--- src/rtl/fc_mac_array.sv ---
// fc_mac_array
//   Multi-lane fully-connected MAC engine. KPF output lanes each multiply CPF
//   input channels per beat and sum them into a per-lane accumulator across a
//   multi-beat vector. The lane bias is added on the last beat. The final sum
//   is requantized with round-half-up, saturation and optional ReLU, and the
//   result is pushed into a 2-entry output FIFO with ready/valid backpressure.
//
// Ports
//   clk            clock
//   rst            asynchronous reset, active-low
//   op_din_en      input beat valid
//   op_din_eop     last beat of the current vector
//   op_din_rdy     engine can accept a beat (credit based)
//   op_din         CPF channels, channel c at [c*DIN_DW +: DIN_DW]
//   op_weight      lane k, channel c at [(k*CPF+c)*WW +: WW]
//   op_bias        lane k at [k*BIAS_DW +: BIAS_DW], sampled on the eop beat
//   blob_dout_rdy  downstream accepts a word
//   blob_dout_en   output word valid (FIFO head)
//   blob_dout_eop  head word is the last word of the frame
//   blob_dout      lane k at [k*DOUT_DW +: DOUT_DW]
module fc_mac_array #(
  parameter int CPF           = 4,
  parameter int KPF           = 2,
  parameter int DIN_DW        = 8,
  parameter int WW            = 8,
  parameter int BIAS_DW       = 8,
  parameter int BIAS_SHIFT    = 6,
  parameter int ACC_WIDTH     = 24,
  parameter int SHIFT         = 6,
  parameter int DOUT_DW       = 8,
  parameter int RELU          = 0,
  parameter int OUT_PER_FRAME = 32
) (
  input  logic                      clk,
  input  logic                      rst,
  input  logic                      op_din_en,
  input  logic                      op_din_eop,
  output logic                      op_din_rdy,
  input  logic [CPF*DIN_DW-1:0]     op_din,
  input  logic [KPF*CPF*WW-1:0]     op_weight,
  input  logic [KPF*BIAS_DW-1:0]    op_bias,
  input  logic                      blob_dout_rdy,
  output logic                      blob_dout_en,
  output logic                      blob_dout_eop,
  output logic [KPF*DOUT_DW-1:0]    blob_dout
);

  localparam int PW = DIN_DW + WW;
  localparam int FW = (OUT_PER_FRAME > 1) ? $clog2(OUT_PER_FRAME) : 1;
  localparam logic [FW-1:0] FRAME_LAST = FW'(OUT_PER_FRAME - 1);
  localparam logic signed [ACC_WIDTH:0] RND =
    (SHIFT > 0) ? ((ACC_WIDTH+1)'(1) << ((SHIFT > 0) ? SHIFT - 1 : 0)) : '0;
  localparam logic signed [ACC_WIDTH:0] OMAX = (ACC_WIDTH+1)'((1 << (DOUT_DW-1)) - 1);
  localparam logic signed [ACC_WIDTH:0] OMIN = ~OMAX;

  logic beat_acc;

  // first_q marks that the next accepted beat opens a new vector
  logic first_q;

  logic                      s1_vld_q, s1_eop_q, s1_first_q;
  logic signed [PW-1:0]      prod_q [KPF][CPF];
  logic signed [PW-1:0]      prod_d [KPF][CPF];
  logic signed [BIAS_DW-1:0] bias_q [KPF];

  logic                        s2_vld_q;
  logic signed [ACC_WIDTH-1:0] acc_q [KPF];
  logic signed [ACC_WIDTH-1:0] acc_d [KPF];

  logic signed [ACC_WIDTH:0]   rsum [KPF];
  logic signed [ACC_WIDTH:0]   rsh  [KPF];
  logic [KPF*DOUT_DW-1:0]      wdata_d;

  logic [KPF*DOUT_DW-1:0] mem_q [2];
  logic                   wr_ptr_q, rd_ptr_q;
  logic [1:0]             occ_q;
  logic [FW-1:0]          frame_q;
  logic                   push, pop;
  logic [2:0]             credit;

  // Every eop already accepted is guaranteed a FIFO slot, so the pipeline
  // never has to stall behind the output buffer.
  assign credit     = {1'b0, occ_q} + {2'b00, s1_vld_q & s1_eop_q} + {2'b00, s2_vld_q};
  assign op_din_rdy = (credit < 3'd2);
  assign beat_acc   = op_din_en & op_din_rdy;

  // ---------------- stage 1: products ----------------
  always_comb begin
    for (int k = 0; k < KPF; k++) begin
      for (int c = 0; c < CPF; c++) begin
        prod_d[k][c] = PW'($signed(op_din[c*DIN_DW +: DIN_DW])) *
                       PW'($signed(op_weight[(k*CPF+c)*WW +: WW]));
      end
    end
  end

  always_ff @(posedge clk or negedge rst) begin
    if (!rst) begin
      first_q    <= 1'b1;
      s1_vld_q   <= 1'b0;
      s1_eop_q   <= 1'b0;
      s1_first_q <= 1'b0;
      for (int k = 0; k < KPF; k++) begin
        bias_q[k] <= '0;
        for (int c = 0; c < CPF; c++) prod_q[k][c] <= '0;
      end
    end else begin
      s1_vld_q <= beat_acc;
      if (beat_acc) begin
        first_q    <= op_din_eop;
        s1_eop_q   <= op_din_eop;
        s1_first_q <= first_q;
        for (int k = 0; k < KPF; k++) begin
          for (int c = 0; c < CPF; c++) prod_q[k][c] <= prod_d[k][c];
          if (op_din_eop) bias_q[k] <= $signed(op_bias[k*BIAS_DW +: BIAS_DW]);
        end
      end
    end
  end

  // ---------------- stage 2: accumulate ----------------
  always_comb begin
    for (int k = 0; k < KPF; k++) begin
      acc_d[k] = s1_first_q ? '0 : acc_q[k];
      for (int c = 0; c < CPF; c++) acc_d[k] = acc_d[k] + ACC_WIDTH'(prod_q[k][c]);
      if (s1_eop_q) acc_d[k] = acc_d[k] + (ACC_WIDTH'(bias_q[k]) <<< BIAS_SHIFT);
    end
  end

  always_ff @(posedge clk or negedge rst) begin
    if (!rst) begin
      s2_vld_q <= 1'b0;
      for (int k = 0; k < KPF; k++) acc_q[k] <= '0;
    end else begin
      s2_vld_q <= s1_vld_q & s1_eop_q;
      if (s1_vld_q) begin
        for (int k = 0; k < KPF; k++) acc_q[k] <= acc_d[k];
      end
    end
  end

  // ---------------- stage 3: requantize into the FIFO ----------------
  // One extra bit keeps the rounding add from wrapping near full scale.
  always_comb begin
    wdata_d = '0;
    for (int k = 0; k < KPF; k++) begin
      rsum[k] = (ACC_WIDTH+1)'(acc_q[k]) + RND;
      rsh[k]  = rsum[k] >>> SHIFT;
      if (rsh[k] > OMAX)      wdata_d[k*DOUT_DW +: DOUT_DW] = OMAX[DOUT_DW-1:0];
      else if (rsh[k] < OMIN) wdata_d[k*DOUT_DW +: DOUT_DW] = OMIN[DOUT_DW-1:0];
      else                    wdata_d[k*DOUT_DW +: DOUT_DW] = rsh[k][DOUT_DW-1:0];
      if ((RELU != 0) && wdata_d[k*DOUT_DW + DOUT_DW - 1])
        wdata_d[k*DOUT_DW +: DOUT_DW] = '0;
    end
  end

  assign push          = s2_vld_q;
  assign pop           = blob_dout_en & blob_dout_rdy;
  assign blob_dout_en  = (occ_q != 2'd0);
  assign blob_dout     = mem_q[rd_ptr_q];
  assign blob_dout_eop = blob_dout_en & (frame_q == FRAME_LAST);

  always_ff @(posedge clk or negedge rst) begin
    if (!rst) begin
      mem_q[0] <= '0;
      mem_q[1] <= '0;
      wr_ptr_q <= 1'b0;
      rd_ptr_q <= 1'b0;
      occ_q    <= 2'd0;
      frame_q  <= '0;
    end else begin
      if (push) begin
        mem_q[wr_ptr_q] <= wdata_d;
        wr_ptr_q        <= ~wr_ptr_q;
      end
      if (pop) begin
        rd_ptr_q <= ~rd_ptr_q;
        frame_q  <= (frame_q == FRAME_LAST) ? '0 : frame_q + 1'b1;
      end
      case ({push, pop})
        2'b10:   occ_q <= occ_q + 2'd1;
        2'b01:   occ_q <= occ_q - 2'd1;
        default: occ_q <= occ_q;
      endcase
    end
  end

endmodule

--- config.mk ---
export PLATFORM = ihp-sg13g2
export DESIGN_NAME = fc_mac_array
export DESIGN_NICKNAME = d
export VERILOG_FILES = /design/src/rtl/fc_mac_array.sv
export SDC_FILE = /design/constraint.sdc
export NUM_CORES = 2
export LEC_CHECK = 0
export BUFFER_PORTS_ARGS = -buffer_cell sg13g2_buf_2
export CORE_UTILIZATION = 50
export CTS_BUF_LIST = sg13g2_buf_8 sg13g2_buf_16
export CTS_CLUSTER_SIZE = 4
export DETAILED_ROUTE_END_ITERATION = 8
export GPL_TIMING_DRIVEN = 0
export PLACE_DENSITY = 0.66
export SLEW_MARGIN = 40
export SYNTH_ARGS = -nofsm -noshare
export SYNTH_HDL_FRONTEND = slang
export SYNTH_SLANG_ARGS = --single-unit
export TNS_END_PERCENT = 100
--- constraint.sdc ---
create_clock -name clk -period 6.15 [get_ports clk]
set_input_delay 0 -clock clk [delete_from_list [all_inputs] [get_ports clk]]
set_output_delay 0 -clock clk [all_outputs]
set_load 0.02 [all_outputs]
==> flow_metrics.env <==
export IMPL_fillers=8855
export IMPL_path_clk_slew_ps=20
export IMPL_vias=45170
export IMPL_multi_input_area_um2=56000
export IMPL_ys_seq_area_frac=0.1560
export IMPL_synth_top_flop_cell="dfrbpq_1"
export IMPL_die_y_um=421.7
export IMPL_post_dp_hpwl_um=155200
export IMPL_grt_util_metal4=0.003929
export IMPL_row_count=101
export IMPL_seq_area_um2=11660
export IMPL_slew_headroom=0.8081
export IMPL_antenna_cells=0
export IMPL_gr_total_overflow=0
export IMPL_tns_ps=0
export IMPL_drt_iter0_drc=2928
export IMPL_cts_buffer_depth=3
export IMPL_metal2_usage=0.3150
export IMPL_metal3_usage=0.2196
export IMPL_hold_class="primary input to flop"
export IMPL_required_ps=6340
export IMPL_drv_cap=0
export IMPL_clock_latency_ps=320
export IMPL_maxSlewViolCount=0
export IMPL_antenna_left=0
export IMPL_hold_viol=0
export IMPL_fin_crit_ps=4436
export IMPL_htree_levels=4
export IMPL_start_util=0.5074
export IMPL_busiest_layer="Metal2"
export IMPL_setup_viol=0
export IMPL_finClkSkew_ps=12.83
export IMPL_antenna_found_initial=0
export IMPL_ios=136
export IMPL_wl_metal4_um=10710
export IMPL_root_buffer="buf_16"
export IMPL_synthTopCellsByArea="xnor2_1 17%, dfrbpq_1 16%, nand2_1 9.9%, o21ai_1 9.9%, buf_1 5.8%"
export IMPL_drv_fanout=1
export IMPL_drc_errors=0
export IMPL_post_route_period_util=0.7212
export IMPL_grt_total_usage=0.1326
export IMPL_drt_metal2_wl_um=90410
export IMPL_gp_congestion=0.4962
export IMPL_rsz0062_at_grt="no"
export IMPL_wl_metal3_um=83690
export IMPL_core_area_um2=147300
export IMPL_dieArea_um2=177800
export IMPL_nets=7260
export IMPL_grt_first_pass_wirelength_um=286400
export IMPL_clock_sinks=238
export IMPL_io_buffers=45
export IMPL_nWellTaps=0
export IMPL_synth_nets=6798
export IMPL_postCtsSetupBuffers=0
export IMPL_worstSetupPathType="flop to flop"
export IMPL_fmaxAchievable_ghz=0.2254
export IMPL_vias_per_cell=6.321
export IMPL_wl_um=185600
export IMPL_grt_max_degree=17
export IMPL_ys_seq_elements=238
export IMPL_syn_area_um2=74750
export IMPL_status="finished, violations left"
export IMPL_cts_tree="built"
export IMPL_end_kind="flop"
export IMPL_synth_top_area_cell="xnor2_1"
export IMPL_worst_slew_pin_slew_ps=481.2
export IMPL_layout_drive_gt1_share=0.04380
export IMPL_die_w_um=421.7
export IMPL_syn_to_final_growth_pct=8.959
export IMPL_yosysWarningCount=1
export IMPL_synthTopCellsByCount="1023 x nand2_1, 868 x xnor2_1, 812 x o21ai_1"
export IMPL_synthCells=6681
export IMPL_grt_pass1_vias=43170
export IMPL_wl_per_cell_um=25.98
export IMPL_synth_avg_cell_area_um2=11.19
export IMPL_cp_arrival_ps=4630
export IMPL_synthDistinctLibCells=38
export IMPL_violations="fanout limit"
export IMPL_synth_top_cell_area_share=0.1686
export IMPL_synth_most_common_cell="nand2_1"
export IMPL_start_kind="flop"
export IMPL_dr_pass1_iters=5
export IMPL_path_max_fanout=8
export IMPL_cts_made_buffers=77
==> cell usage in the layout, fill, tap and decap left out, types with 35 or more instances in the layout <==
cell,instances
nand2b_1,158
inv_1,186
nand3_1,151
nor3_1,117
a221oi_1,78
mux2_1,101
buf_1,915
nand2_1,1023
o21ai_1,812
nor2b_1,127
nand4_1,49
buf_16,81
or2_1,131
and2_1,194
or3_1,35
a21o_1,125
a21oi_1,470
dfrbpq_1,238
a22oi_1,141
xor2_1,261
and3_1,39
buf_2,163
xnor2_1,868
nor2_1,532
==> critical path, stage by stage (launching register included) <==
cell	delay [ps]
dfrbpq_1	170
buf_1	100
buf_4	120
buf_1	210
buf_2	160
buf_1	280
nor2b_1	200
a21oi_2	150
a221oi_1	90
nor4_2	300
a221oi_1	150
buf_4	120
a221oi_1	330
xor2_1	270
a21o_1	140
a21oi_1	40
o21ai_1	120
nand4_1	200
o21ai_1	140
buf_4	140
buf_8	70
buf_1	180
and4_1	210
and3_2	160
a21oi_1	50
xnor2_1	110
mux2_1	110
==> logic make-up (layout without fill, tap and decap cells) <==
kind of cell	Yosys count	after routing	synth area share
XOR/XNOR	1129	1129	0.2192
AND/OR/NAND/NOR	2637	2637	0.2909
flip-flops	238	238	0.1560
multiplexers	101	101	0.02452
buffers and inverters	940	1405	0.09494
AO/OA/AOI/OAI	1636	1636	0.2144
==> final cells by class <==
cell class	instances	share of cell area
inverters	187	0.01252
repair buffers	383	0.03702
multi-input cells	5503	0.6875
clock buffers	81	0.04511
flip-flops and latches	238	0.1431
clock inverters	1	0.00008911
plain buffers	753	0.07460
==> final timing paths <==
check,from,to,slack [ps],cells past startpoint
max,s1_first_q$_DFFE_PN0P_,acc_q[22]$_DFFE_PN0P_,1710,26
min,op_weight[56],prod_q[1]$_DFFE_PN0P_,70,4
max reg2reg,s1_first_q$_DFFE_PN0P_,acc_q[22]$_DFFE_PN0P_,1710,26
min reg2reg,frame_q[4]$_DFFE_PN0P_,frame_q[4]$_DFFE_PN0P_,280,1
max in group asynchronous,rst,prod_q[27]$_DFFE_PN0P_,4830,7
min in group asynchronous,rst,prod_q[57]$_DFFE_PN0P_,430,3
==> sequential cells by signal (all words and copies together) (netlist names), 2 cells and up <==
| name | cells |
|---|---|
| acc_q | 48 |
| mem_q | 32 |
| prod_q | 128 |
| occ_q | 2 |
| bias_q | 16 |
| frame_q | 5 |
==> through the flow <==
stage,worst slack (ps),std cells,instance area (um2),utilization,hold slack [ps]
2_1_floorplan,2789,6681,74750,-,97.01
3_3_place_gp,2240,6726,75160,0.5101,193.1
3_5_place_dp,1706,7047,77490,0.5259,193.2
4_1_cts,1735,7146,81450,0.5528,28.85
5_1_grt,1305,7146,81450,0.5528,53.89
6_report,1714,7146,81450,0.5528,73.81
==> per-layer routing <==
| layer | vias to the layer above | part of all wire |
|---|---|---|
| Metal4 | 63 | 0.058 |
| Metal3 | 1544 | 0.45 |
| Metal1 | 23040 | - |
| Metal5 | - | 0.0044 |
| Metal2 | 20530 | 0.49 |
==> what timing repair did <==
action,4_1_cts,5_1_grt
resized for setup,0,0
hold buffers,17,0
endpoints found under the hold margin,21,0
Power is not shown: default switching activity piles up to over one toggle a cycle in this logic, so the estimate is an artifact.
